--- src/rtl/sobel_frame_ctrl.sv ---
// Frame sequencer for the streaming Sobel filter: image RAM read-out, filter reset control and
// gradient write-back to the edge RAM. Define SOBEL_THRESH_EN for a binary edge map output.
module sobel_frame_ctrl #(
  parameter int IMG_W     = 4,
  parameter int IMG_H     = 4,
  parameter int PIX_W     = 8,
  parameter int ADDR_W    = 6,
  parameter int FLUSH_MAX = 16
) (
  input  logic              clk,
  input  logic              rst,
  input  logic              start,
  input  logic [10:0]       thresh,
  output logic              busy,
  output logic              done,
  output logic              err,
  output logic              rd_en,
  output logic [ADDR_W-1:0] rd_addr,
  input  logic [PIX_W-1:0]  rd_data,
  output logic              sobel_rst,
  output logic [PIX_W-1:0]  sobel_pixel,
  input  logic [10:0]       grad_in,
  input  logic              grad_valid,
  output logic              wr_en,
  output logic [ADDR_W-1:0] wr_addr,
  output logic [7:0]        wr_data
);

  localparam int N     = IMG_W * IMG_H;
  localparam int E     = (IMG_W - 2) * (IMG_H - 2);
  localparam int CNT_W = ADDR_W + 1;
  localparam int FL_W  = $clog2(FLUSH_MAX + 1);

  localparam logic [ADDR_W-1:0] LAST_ADDR  = ADDR_W'(N - 1);
  localparam logic [CNT_W-1:0]  E_CNT      = CNT_W'(E);
  localparam logic [FL_W-1:0]   FLUSH_LAST = FL_W'(FLUSH_MAX - 1);

  localparam logic [1:0] ST_IDLE   = 2'd0;
  localparam logic [1:0] ST_STREAM = 2'd1;
  localparam logic [1:0] ST_FLUSH  = 2'd2;
  localparam logic [1:0] ST_DONE   = 2'd3;

  logic [1:0]        state_r;
  logic              busy_r;
  logic              done_r;
  logic              err_r;
  logic              rd_en_r;
  logic [ADDR_W-1:0] rd_addr_r;
  logic              sobel_rst_r;
  logic [FL_W-1:0]   flush_cnt_r;
  logic [CNT_W-1:0]  wr_cnt_r;
  logic              wr_en_r;
  logic [ADDR_W-1:0] wr_addr_r;
  logic [7:0]        wr_data_r;

  logic              start_acc_s;
  logic              accept_s;
  logic              flush_exit_s;
  logic [7:0]        wr_data_s;

  assign busy        = busy_r;
  assign done        = done_r;
  assign err         = err_r;
  assign rd_en       = rd_en_r;
  assign rd_addr     = rd_addr_r;
  assign sobel_rst   = sobel_rst_r;
  assign sobel_pixel = rd_data;
  assign wr_en       = wr_en_r;
  assign wr_addr     = wr_addr_r;
  assign wr_data     = wr_data_r;

  assign start_acc_s = (state_r == ST_IDLE) && start;

  // Gradients only count while a frame is in flight and the edge map is not yet full.
  always_comb begin
    accept_s = 1'b0;
    if ((state_r == ST_STREAM || state_r == ST_FLUSH) && grad_valid && (wr_cnt_r < E_CNT)) begin
      accept_s = 1'b1;
    end else begin
      accept_s = 1'b0;
    end
  end

  // Never leave FLUSH on a cycle that accepts a gradient, so done always trails the last write.
  assign flush_exit_s = !accept_s && ((wr_cnt_r == E_CNT) || (flush_cnt_r >= FLUSH_LAST));

`ifdef SOBEL_THRESH_EN
  logic [10:0] thresh_r;

  assign wr_data_s = (grad_in >= thresh_r) ? 8'hFF : 8'h00;

  // Threshold is frozen at start acceptance for the whole frame.
  always_ff @(posedge clk) begin
    if (rst) begin
      thresh_r <= 11'd0;
    end else if (start_acc_s) begin
      thresh_r <= thresh;
    end
  end
`else
  logic unused_thresh_s;

  assign unused_thresh_s = ^thresh;
  assign wr_data_s       = (grad_in > 11'd255) ? 8'hFF : grad_in[7:0];
`endif

  // Frame sequencing: read-out, flush wait and completion status.
  always_ff @(posedge clk) begin
    if (rst) begin
      state_r     <= ST_IDLE;
      busy_r      <= 1'b0;
      done_r      <= 1'b0;
      err_r       <= 1'b0;
      rd_en_r     <= 1'b0;
      rd_addr_r   <= '0;
      sobel_rst_r <= 1'b1;
      flush_cnt_r <= '0;
    end else begin
      done_r <= 1'b0;
      case (state_r)
        ST_IDLE: begin
          sobel_rst_r <= 1'b1;
          if (start) begin
            state_r     <= ST_STREAM;
            busy_r      <= 1'b1;
            err_r       <= 1'b0;
            rd_en_r     <= 1'b1;
            rd_addr_r   <= '0;
            flush_cnt_r <= '0;
          end
        end
        ST_STREAM: begin
          sobel_rst_r <= 1'b0;
          if (rd_addr_r == LAST_ADDR) begin
            rd_en_r     <= 1'b0;
            flush_cnt_r <= '0;
            state_r     <= ST_FLUSH;
          end else begin
            rd_addr_r <= rd_addr_r + ADDR_W'(1);
          end
        end
        ST_FLUSH: begin
          if (flush_cnt_r < FLUSH_LAST) begin
            flush_cnt_r <= flush_cnt_r + FL_W'(1);
          end
          if (flush_exit_s) begin
            state_r <= ST_DONE;
            done_r  <= 1'b1;
            err_r   <= (wr_cnt_r < E_CNT);
          end
        end
        ST_DONE: begin
          state_r     <= ST_IDLE;
          busy_r      <= 1'b0;
          sobel_rst_r <= 1'b1;
        end
        default: begin
          state_r     <= ST_IDLE;
          busy_r      <= 1'b0;
          rd_en_r     <= 1'b0;
          sobel_rst_r <= 1'b1;
        end
      endcase
    end
  end

  // Edge RAM write port and result counter.
  always_ff @(posedge clk) begin
    if (rst) begin
      wr_en_r   <= 1'b0;
      wr_addr_r <= '0;
      wr_data_r <= 8'h00;
      wr_cnt_r  <= '0;
    end else begin
      wr_en_r <= accept_s;
      if (accept_s) begin
        wr_addr_r <= wr_cnt_r[ADDR_W-1:0];
        wr_data_r <= wr_data_s;
      end
      if (start_acc_s) begin
        wr_cnt_r <= '0;
      end else if (accept_s) begin
        wr_cnt_r <= wr_cnt_r + CNT_W'(1);
      end
    end
  end

endmodule

--- config.mk ---
export PLATFORM = asap7
export DESIGN_NAME = sobel_frame_ctrl
export DESIGN_NICKNAME = d
export VERILOG_FILES = /design/src/rtl/sobel_frame_ctrl.sv
export SDC_FILE = /design/constraint.sdc
export NUM_CORES = 1
export LEC_CHECK = 0
export BUFFER_PORTS_ARGS = -buffer_cell BUFx4_ASAP7_75t_R
export CAP_MARGIN = 20
export CORE_ASPECT_RATIO = 1.1
export CORE_MARGIN = 0.5
export CORE_UTILIZATION = 50
export CORNER = WC
export DETAILED_ROUTE_END_ITERATION = 16
export HOLD_SLACK_MARGIN = 5.0
export PLACE_DENSITY = 0.78
export SLEW_MARGIN = 25
export SYNTH_ARGS = -nofsm -noshare
export SYNTH_HDL_FRONTEND = slang
export SYNTH_SLANG_ARGS = --single-unit
--- constraint.sdc ---
# times in ps, capacitances in fF
create_clock -name clk -period 610 [get_ports clk]
set_input_delay 61 -clock clk [delete_from_list [all_inputs] [get_ports clk]]
set_output_delay 61 -clock clk [all_outputs]
set_load 2 [all_outputs]
* Yosys cells after proc, flatten, opt, wreduce, memory -nomap -nowiden
Cells that the tools add are included.
** Storage, ports and cells
- Bits of input ports :: 34
- Register bits after elaboration :: 40
- Output and inout port bits :: 34
** Cells by class
- Bitwise logic cells :: 1
- Reductions and logical operators :: 22
- Muxes and demuxes :: 22
- Order comparisons :: 4
- Equal/unequal tests :: 10
- Add/subtract/negate cells :: 3
** Operator list (count)
- 5-bit 2-to-1 mux :: 3
- 5-bit one-hot mux with 3 select lines :: 1
- 6-bit 2-to-1 mux :: 2
- 6-bit one-hot mux with 2 select lines :: 1
- 3-bit AND reduction :: 4
- 11-bit by 8-bit > comparator with 1-bit output (second input constant) :: 1
- 8-bit 2-to-1 mux :: 1
- 1-bit one-hot mux with 2 select lines :: 4
- 2-bit one-hot mux with 4 select lines :: 1
- 2-bit nonzero test :: 4
- 7-bit by 1-bit adder with 7-bit output (second input constant) :: 1
- 7-bit by 3-bit equality test with 1-bit output (second input constant) :: 1
- 7-bit by 3-bit < comparator with 1-bit output (second input constant) :: 1
- 6-bit by 1-bit adder with 6-bit output (second input constant) :: 1
- 6-bit by 4-bit equality test with 1-bit output (second input constant) :: 1
- 1-bit 2-to-1 mux :: 6
- 2-bit 2-to-1 mux :: 3
- 2-bit != test (second input constant) :: 3
- 2-bit OR reduction :: 3
- 5-bit by 1-bit adder with 5-bit output (second input constant) :: 1
- 5-bit by 4-bit greater-or-equal comparator with 1-bit output (second input constant) :: 1
- 5-bit by 4-bit < comparator with 1-bit output (second input constant) :: 1
- 2-bit equality test (second input constant) :: 2
- 1-bit logical AND :: 4
- 9 further kinds :: 11

* Logic depth before layout (Yosys ltp)
Gate-level depths: netlist of run 1.
- Depth after elaboration :: 9
- Gate-level depth with buffers :: 7
- Gate-level depth less buffers :: 4

* Worst setup path before layout of run 1
No wires, ideal clock.
- Kind :: reg2reg
- Start :: reg rd_addr_r[0], in the netlist rd_addr[0]
- End :: reg rd_addr_r[3], in the netlist rd_addr[3]
- Clock period less this slack :: 391.2 ps
- Buffers on the path :: 2
- Required time :: 602.1 ps
- Path slack :: 218.8 ps
- Stages on the path, launching flop included :: 7
- Arrival :: 383.3 ps
- Library setup time :: 7.9 ps
- Cell sequence :: DFFHQNx1 -> OR4x1 -> BUFx6f -> OA211x2 -> OA211x2 -> OA211x2 -> BUFx6f
** Between the ends
- Longest elaborated chain between the ends :: 3
- Elaborated cells between the ends (all ways) :: 6
- Those cells by class :: add/sub: 1; eq/ne: 2; mux: 2; reduce/logical: 1
** Ends and longest elaborated chain
- start: declaration :: RTL line 48 : logic [ADDR_W-1:0] rd_addr_r;
- start signal: assignment :: RTL line 139 : rd_addr_r <= rd_addr_r + ADDR_W'(1);
- 6-bit by 1-bit adder with 6-bit output / 6-bit by 4-bit equality test with 1-bit output (equally long branches) :: RTL line 139, 134
- 6-bit 2-to-1 mux / 2-bit != test (equally long branches)
- 6-bit one-hot mux with 2 select lines / 3-bit AND reduction (equally long branches)
Several ways; a longest one is shown, not always the timed one. The select of a mux whose other input is x is not followed.
A chain may end at the register's enable or synchronous reset.

* Worst setup path after layout of run 1
- Start :: reg wr_cnt_r[2]
- End :: reg wr_cnt_r[0]
** Between the ends
- Longest elaborated chain between the ends :: 3
** Ends and longest elaborated chain
- start: declaration :: RTL line 51 : logic [CNT_W-1:0] wr_cnt_r;
- start signal: assignment :: RTL line 183 : wr_cnt_r <= wr_cnt_r + CNT_W'(1);
- 7-bit by 3-bit < comparator with 1-bit output :: RTL line 77 : if ((state_r == ST_STREAM || state_r == ST_FLUSH) && grad_valid && (wr_cnt_r < E_CNT)) begin
- 1-bit logical AND :: RTL line 77
- 1-bit 2-to-1 mux :: RTL line 77
No other way between the ends.

==> results of run 1 <==
==> synthesized netlist by cell type (3+ instances only) <==
library cell  number
DFFHQNx1          40
OA211x2           16
AND2x2             6
OA21x2             8
NAND3x1            3
NOR2x1            10
INVx1             37
BUFx2             28
OR3x1             17
AND3x1             9
NAND2x1            8
OR4x1              4
AOI21x1            3
OAI21x1            8
OR2x2              3
AO21x1             4
==> area by class of cell <==
class / instances / area share
repair buffers: 43 / 0.131
inverters: 39 / 0.0528
multi-input cells: 119 / 0.389
clock buffers: 6 / 0.0147
well taps: 58 / 0.0515
clock inverters: 2 / 0.00533
flip-flops and latches: 40 / 0.355
==> power by group <==
group | leakage (uW) | internal, uW | switching (uW)
Combinational | 0.334 | 8.64 | 8.06
Sequential | 0.104 | 63.0 | 0.866
Clock | 0.00943 | 10.4 | 21.0
Total | 0.448 | 82.1 | 30.0
==> how the worst min path moves through the flow <==
stage / end / depth (start not counted)
2_1_floorplan: wr_cnt_r[3] / 1
3_3_place_gp: wr_cnt_r[4] / 1
3_5_place_dp: wr_cnt_r[4] / 1
4_1_cts: rd_addr[0] / 2
5_1_grt: rd_addr[0] / 3
6_report: err / 3
==> metal layers <==
metal / part of all wire / global-route usage / vias to the layer above
M2: 0.38 / 0.175 / 996
M4: 0.081 / 0.0273 / 53
M7: 0 / 0 / -
M3: 0.46 / 0.148 / 105
M5: 0.067 / 0.0425 / 2
M1: - / - / 793
M6: 0 / 0.000950 / 0
==> cell families after synthesis <==
| kind of cell | count (synthesis) |
|---|---|
| AO/OA/AOI/OAI | 48 |
| XOR/XNOR | 2 |
| buffers and inverters | 71 |
| flip-flops | 40 |
| AND/OR/NAND/NOR | 69 |
==> flip-flops by register name (all words and copies together), names as in the netlist <==
signal and count:
flush_cnt_r 5, rd_en 1, wr_cnt_r 7, wr_en 1, err 1, sobel_rst 1
done 1, rd_addr 6, state_r 2, wr_addr 6, wr_data 8, busy 1
==> stage by stage <==
stage | hold slack, ps | setup WS, ps | cells | utilization | total power (uW)
final | 32.8 | 189 | 307 | 0.584 | 112
after global routing | 26.1 | 171 | 307 | 0.584 | 116
after CTS | 10.8 | 186 | 306 | 0.583 | 113
after detailed placement | 84.7 | 189 | 298 | 0.571 | 83.6
after global placement | 84.2 | 192 | 298 | 0.571 | 83.5
after floorplan | 80.7 | 219 | 230 | - | 80.3
==> critical path: cells and delay by family, from the launching register on <==
kind | cells | cell delay, ps
XOR/XNOR | 1 | 70
flip-flops | 1 | 111
AND/OR/NAND/NOR | 3 | 223
==> placed cells by master, fill, tap and decap left out, drive strengths merged <==
cell type  synthesis  final
BUF               32     49
OR3               17     17
OA31               1      1
OR2                4      4
NAND3              3      3
AOI221             1      1
OA21               8      8
NOR2              10     10
AOI21              3      3
XNOR2              1      1
OR4                6      6
AND5               1      1
INV               39     41
AND3               9      9
OA211             16     16
XOR2               1      1
DFFHQN            40     40
AO32               1      1
NAND2              8      8
AND2               6      6
OAI21              8      8
AO21               4      4
OA221              1      1
AO221              2      2
AOI211             1      1
OR5                3      3
OA222              2      2
AND4               2      2
==> reports/metrics.cfg, run 1 <==
[cells_and_area]
regArea_sq_um = 11.7
drive_gt1_frac = 0.386
num-fill-cells = 283
fin_nets = 282
multi_input_area_sq_um = 12.8
num_antenna_cells = 0
syn2layout_area_growth_pct = 14.4
postLayoutCellArea_sq_um = 32.8

[clocking]
clkLatencyLatePin_ps = 82
h-tree-depth = 2
clock_path_buffers = 2
cts_tree = built
clk_pin_slew_ps = 61
cts_resized = 0
hold_buffers = 0
cts_buffers = 5
cts.sinks = 40
cts_setup_buffers = 0
cts_root_buffer = BUFx2

[critical_path]
r2r_cells = 4
rrSetupSlack_ps = 189
cp.arrival_ps = 490
cp_max_fo = 18
crit_chain = AND5x1 > AND3x1 > XNOR2x2 > AND2x2
slowest_stage = AND3x1
cpPeakStageDelay_ps = 117
critical_path_class = reg2reg
start_kind = flip-flop
worstSetupEndpointType = flip-flop
endpoint = wr_cnt_r[0]
cp.required_ps = 679
startpoint = wr_cnt_r[2]
reg2reg_from = wr_cnt_r[2]
worstReg2RegEnd = wr_cnt_r[0]

[die]
ios = 68
row_count = 29
start_util = 0.510
die_area_sq_um = 73.5
die_w_um = 8.22
dieHeight_um = 8.94
coreArea_sq_um = 56.2

[route]
drt-m2-wl_um = 171
ant_nets = 0
wl_m3_um = 206
drtIter0Drc = 36
dr.pass1.iters = 2
via_per_inst = 6.35
wl_per_cell_um = 1.45
wl_um = 445
drc = 0
wl_m4_um = 36
vias = 1949

[synth]
synth_top_area_share = 0.407
synth_largest_area_cell = DFFHQNx1
yosysWarningCount = 1
synth_seq_cells = 40
synth_fa_ha_area_frac = 0
synth_xor_area_frac = 0.0112
avgSynthCellArea_sq_um = 0.125
yosys.area_share.simple = 0.229
synth_comb_area_leader = simple AND/OR/NAND/NOR gates
synth-compound-area-share = 0.206
ys_seq_area_frac = 0.407
syn_nets = 264
synth_cell_types = 34
post_synth_inst_count = 230
ys.flop_type = DFFHQNx1
async_reset_ff_frac = 0
syn_area_sq_um = 28.7
yosys-top-cells-area = DFFHQNx1 41%, BUFx2 7.1%, OA211x2 6.5%

[power]
vdd_drop_max_uv = 908
powerDensity_mw_per_mm2 = 3430
p_leak_uw = 0.448

[sta]
period_share = 0.690
relSlewSlack = 0.332
setup_viol = 0
rsz0062_at_grt = false
tns_ps = 0
final_hold_viol_count = 0
period_minus_slack_ps = 421
tightest_slew_ps = 214
clock_skew_ps = 8.40
fmax_mhz = 2380
drv_slew = 0

[place]
hpwl_um = 317
placed_area_sq_um = 32.1
routabilityCongestion = 0.485
port_buffers = 40

[global_routing]
grt_usage = 0.0798
overflow = 0
grt_pass1_wl_um = 736
grt_pass1_vias = 1801
grt_max_degree = 23

[status]
outcome = finished clean

[job]
max_cap_viol_count = 0

[worst_hold_path]
min_from = start
hold_path.class = in2reg

Power figures use the tool's default switching activity.
==> run 2, diff against run 1 <==
--- a/config.mk
+++ b/config.mk
@@ -9,11 +9,11 @@
 export CAP_MARGIN = 20
 export CORE_ASPECT_RATIO = 1.1
 export CORE_MARGIN = 0.5
-export CORE_UTILIZATION = 50
+export CORE_UTILIZATION = 47
 export CORNER = WC
 export DETAILED_ROUTE_END_ITERATION = 16
 export HOLD_SLACK_MARGIN = 5.0
-export PLACE_DENSITY = 0.78
+export PLACE_DENSITY = 0.77
 export SLEW_MARGIN = 25
 export SYNTH_ARGS = -nofsm -noshare
 export SYNTH_HDL_FRONTEND = slang
==> constraint.sdc (replaced) <==
# times in ps, capacitances in fF
create_clock -name clk -period 380 [get_ports clk]
set_input_delay 38 -clock clk [delete_from_list [all_inputs] [get_ports clk]]
set_output_delay 38 -clock clk [all_outputs]
set_load 2 [all_outputs]
==> reports/metrics.cfg, run 2 (synthesized netlist as in run 1, its figures left out) <==
[status]
outcome = finished clean

[cells_and_area]
syn2layout_area_growth_pct = 19.1
drive_gt1_frac = 0.424
final_cells = 324
largest_register_ffs = 8
final_cell_mix = 40 x DFFHQNx1, 40 x BUFx4, 37 x INVx1
multi_input_area_sq_um = 13.0
num_antenna_cells = 0
num-fill-cells = 320
fin_util = 0.570
fin_nets = 298
regArea_sq_um = 11.7

[critical_path]
critical_path_class = reg2reg
worstSetupEndpointType = flip-flop
start_kind = flip-flop
cp_max_fo = 11
cp.required_ps = 458
cp.arrival_ps = 437

[die]
dieHeight_um = 9.19
row_count = 30
coreArea_sq_um = 59.9
start_util = 0.479
ios = 68
die_w_um = 8.45
die_area_sq_um = 77.7

[power]
vdd_drop_max_uv = 1270
powerDensity_mw_per_mm2 = 5120
p_leak_uw = 0.473
power.total_uw = 175

[clocking]
cts_root_buffer = BUFx2
cts_tree = built
clock_path_buffers = 2
cts_resized = 0
cts.sinks = 40
h-tree-depth = 2
cts_buffers = 5
clk_pin_slew_ps = 56
clkLatencyLatePin_ps = 80

[place]
routabilityCongestion = 0.507
post-place-cells = 315
hpwl_um = 346
dp_slack_ps = 26.8
port_buffers = 40

[sta]
relSlewSlack = 0.603
drv_slew = 0
tns_ps = 0
tightest_slew_ps = 127
setup_ws_ps = 21.5
final_hold_viol_count = 0
period_minus_slack_ps = 359
setup_viol = 0
fmax_mhz = 2790
period_share = 0.944
rsz0062_at_grt = false
clock_skew_ps = 7.48

[route]
via_per_inst = 6.23
dr.pass1.iters = 3
vias = 2019
ant_nets = 0
wl_um = 459
drtIter0Drc = 15
drc = 0
wl_per_cell_um = 1.42

[global_routing]
grt_pass1_wl_um = 775
overflow = 0
grt_max_degree = 20
grt_pass1_vias = 1890
grt_usage = 0.0778

[job]
max_cap_viol_count = 0

[worst_hold_path]
hold_path.class = in2reg

## run 2: path summary, 6_finish.rpt
check,startpoint,endpoint,slack (ps),cells past startpoint
worst max register to register,state_r[1],wr_addr[0],21,5
worst min-delay path,rst,rd_addr[0],18,3
worst max-delay path,state_r[1],wr_addr[0],21,5
worst min register to register,wr_addr[5],wr_addr[5],88,2
## run 2: area by class of cell
| cell class | instances | share of cell area |
|---|---|---|
| clock buffer | 5 | 0.0107 |
| tap | 60 | 0.0512 |
| inverter | 39 | 0.0508 |
| clock inverter | 2 | 0.00427 |
| multi-input combinational | 119 | 0.379 |
| sequential | 40 | 0.341 |
| timing repair buffer | 59 | 0.162 |
## run 2: timing repair
item / CTS / global route
setup buffers: 0 / 0
hold buffers: 1 / 1
hold endpoints to repair: 2 / 1
## run 2: through the flow
step | instance area, sq um | hold WS, ps
floorplan | 28.9 | 67.0
global placement | 33.5 | 76.0
detailed placement | 33.5 | 76.0
CTS | 34.1 | 6.62
global route | 34.2 | 14.8
finish | 34.2 | 17.6
## run 2: worst max-delay path, cell delays in order, from the launching register on
cell and delay (ps):
DFFHQNx1 109, XOR2x2 67, AND3x1 51, BUFx2 57
NAND2x1 18, OA211x2 55
## run 2: where the power goes
group / switching (uW) / internal, uW / total (uW)
clock: 31.5 / 12.4 / 43.9
combinational: 13.6 / 14.8 / 28.7
sequential: 1.12 / 101 / 102
total: 46.1 / 128 / 175
## run 2: layer usage
layer	wire length (um)	vias up	track usage
M4	31	54	0.0188
M1	-	824	-
M2	189	1047	0.180
M3	210	94	0.144
M6	0	0	0
M7	0	-	0
M5	27	0	0.0404
==> run 3, diff against run 2 <==
--- a/config.mk
+++ b/config.mk
@@ -14,6 +14,7 @@
 export DETAILED_ROUTE_END_ITERATION = 16
 export HOLD_SLACK_MARGIN = 5.0
 export PLACE_DENSITY = 0.77
+export SKIP_LAST_GASP = 1
 export SLEW_MARGIN = 25
 export SYNTH_ARGS = -nofsm -noshare
 export SYNTH_HDL_FRONTEND = slang
==> constraint.sdc (replaced) <==
# times in ps, capacitances in fF
create_clock -name clk -period 315 [get_ports clk]
set_input_delay 31.5 -clock clk [delete_from_list [all_inputs] [get_ports clk]]
set_output_delay 31.5 -clock clk [all_outputs]
set_load 2 [all_outputs]
==> reports/metrics.cfg, run 3 (synthesized netlist as in run 1, its figures left out) <==
[status]
outcome = finished with violations
violations = setup timing

[sta]
setup_ws_ps = -23.2
fmax_mhz = 2960
tightest_slew_ps = 107
clock_skew_ps = 8.18
period_share = 1.07
relSlewSlack = 0.666
period_minus_slack_ps = 338
rsz0062_at_grt = true
drv_slew = 0
final_hold_viol_count = 0
setup_viol = 26
whs_ps = 19.1

[route]
via_per_inst = 6.05
drtIter0Drc = 24
wl_um = 559
vias = 2245
dr.pass1.iters = 2
ant_nets = 0
drc = 0
wl_per_cell_um = 1.51

[die]
die_area_sq_um = 77.7
ios = 68
row_count = 30
start_util = 0.479
dieHeight_um = 9.19
die_w_um = 8.45
coreArea_sq_um = 59.9

[clocking]
h-tree-depth = 2
cts.sinks = 40
clock_path_buffers = 2
cts_tree = built
clkLatencyLatePin_ps = 80
cts_root_buffer = BUFx2
clk_pin_slew_ps = 57
cts_buffers = 5

[global_routing]
grt_usage = 0.0902
gr-max-usage-layer = M2
grt_max_degree = 13
overflow = 0
grt_pass1_vias = 2121
m3_usage = 0.188
grt_util_m4 = 0.0293
grt_util_m2 = 0.194
grt_pass1_wl_um = 890

[critical_path]
cp.required_ps = 373
rrSetupSlack_ps = -23
worstSetupEndpointType = flip-flop
startpoint = rd_addr[2]
crit_cells = 5
reg2reg_from = rd_addr[2]
start_kind = flip-flop
crit_family = simple AND/OR/NAND/NOR gates
cp.arrival_ps = 396
cp_max_fo = 4
endpoint = rd_addr[0]
worstReg2RegEnd = rd_addr[0]
slowest_stage = DFFHQNx1
r2r_cells = 5
crit_buf_inv = 1
crit_chain = OR4x1 > OA211x2 > BUFx3 > OR3x1 > AOI21x1
critical_path_class = reg2reg
cpPeakStageDelay_ps = 91

[cells_and_area]
fin_util = 0.660
syn2layout_area_growth_pct = 37.9
fin_nets = 344
final_cells = 371
final_cell_mix = 43 x BUFx2, 40 x DFFHQNx1, 39 x BUFx4
largest_register_ffs = 8
final_common_cell = BUFx2
postLayoutCellArea_sq_um = 39.6
num-fill-cells = 314
drive_gt1_frac = 0.540
num_antenna_cells = 0

[power]
vdd_drop_max_uv = 2100
powerDensity_mw_per_mm2 = 5810
p_leak_uw = 0.593

[job]
max_cap_viol_count = 0

[place]
hpwl_um = 390
post-place-cells = 339
placed_area_sq_um = 35.8
routabilityCongestion = 0.516
port_buffers = 40

[worst_hold_path]
hold_path.class = in2reg

## run 3: area by class of cell
| class | instances | area [sq um] | area share |
|---|---|---|---|
| sequential | 40 | 11.7 | 0.295 |
| clock inverter | 1 | 0.0729 | 0.00184 |
| clock buffer | 7 | 0.598 | 0.0151 |
| multi-input combinational | 120 | 13.9 | 0.352 |
| timing repair buffer | 104 | 9.75 | 0.247 |
| inverter | 39 | 1.81 | 0.0457 |
| tap | 60 | 1.75 | 0.0442 |
## run 3: worst min path at each step
| stage | slack, ps | startpoint | to | depth (start not counted) |
|---|---|---|---|---|
| floorplan | 60 | start | err | 2 |
| global placement | 63 | rd_data[6] | sobel_pixel[6] | 0 |
| detailed placement | 63 | rd_data[6] | sobel_pixel[6] | 0 |
| CTS | 17 | rst | rd_addr[0] | 4 |
| global route | 15 | rst | rd_addr[0] | 4 |
| finish | 19 | rst | rd_addr[2] | 4 |
## run 3: per-layer routing
| layer | wire [um] | part of all wire | up-vias |
|---|---|---|---|
| M2 | 199 | 0.36 | 1171 |
| M3 | 285 | 0.51 | 121 |
| M4 | 54 | 0.097 | 36 |
| M7 | 0 | 0 | - |
| M1 | - | - | 917 |
| M6 | 0 | 0 | 0 |
| M5 | 20 | 0.036 | 0 |
## run 3: repair_timing
| item | 4_1_cts | 5_1_grt |
|---|---|---|
| setup endpoints to repair | 37 | 36 |
| setup buffers | 13 | 6 |
| resized for setup | 13 | 14 |
| hold endpoints to repair | 3 | 0 |
| hold buffers | 3 | 0 |
| pin swaps | 22 | 19 |
| cloned | 3 | 0 |
## run 3: through the flow
step	worst slack [ps]	TNS [ps]	total power, uW
after floorplan	-76.0	-687	157
after global placement	-21.8	-307	167
after detailed placement	-23.2	-353	167
after CTS	-22.0	-217	228
after global routing	-30.8	-413	236
final	-23.2	-218	230
## run 3: worst register-to-register path, delay by kind of cell, from the launching register on
family                 cells  stage delay (ps)
flip-flops                 1               91
AO/OA/AOI/OAI              2               79
AND/OR/NAND/NOR            2              112
buffers and inverters      1               35
## run 3: report_power, final
part           leakage, uW  switching [uW]  internal, uW
clock network      0.00955            38.3          22.8
logic                0.479            19.6          25.3
registers            0.104            1.23           122
total                0.593            59.2           170
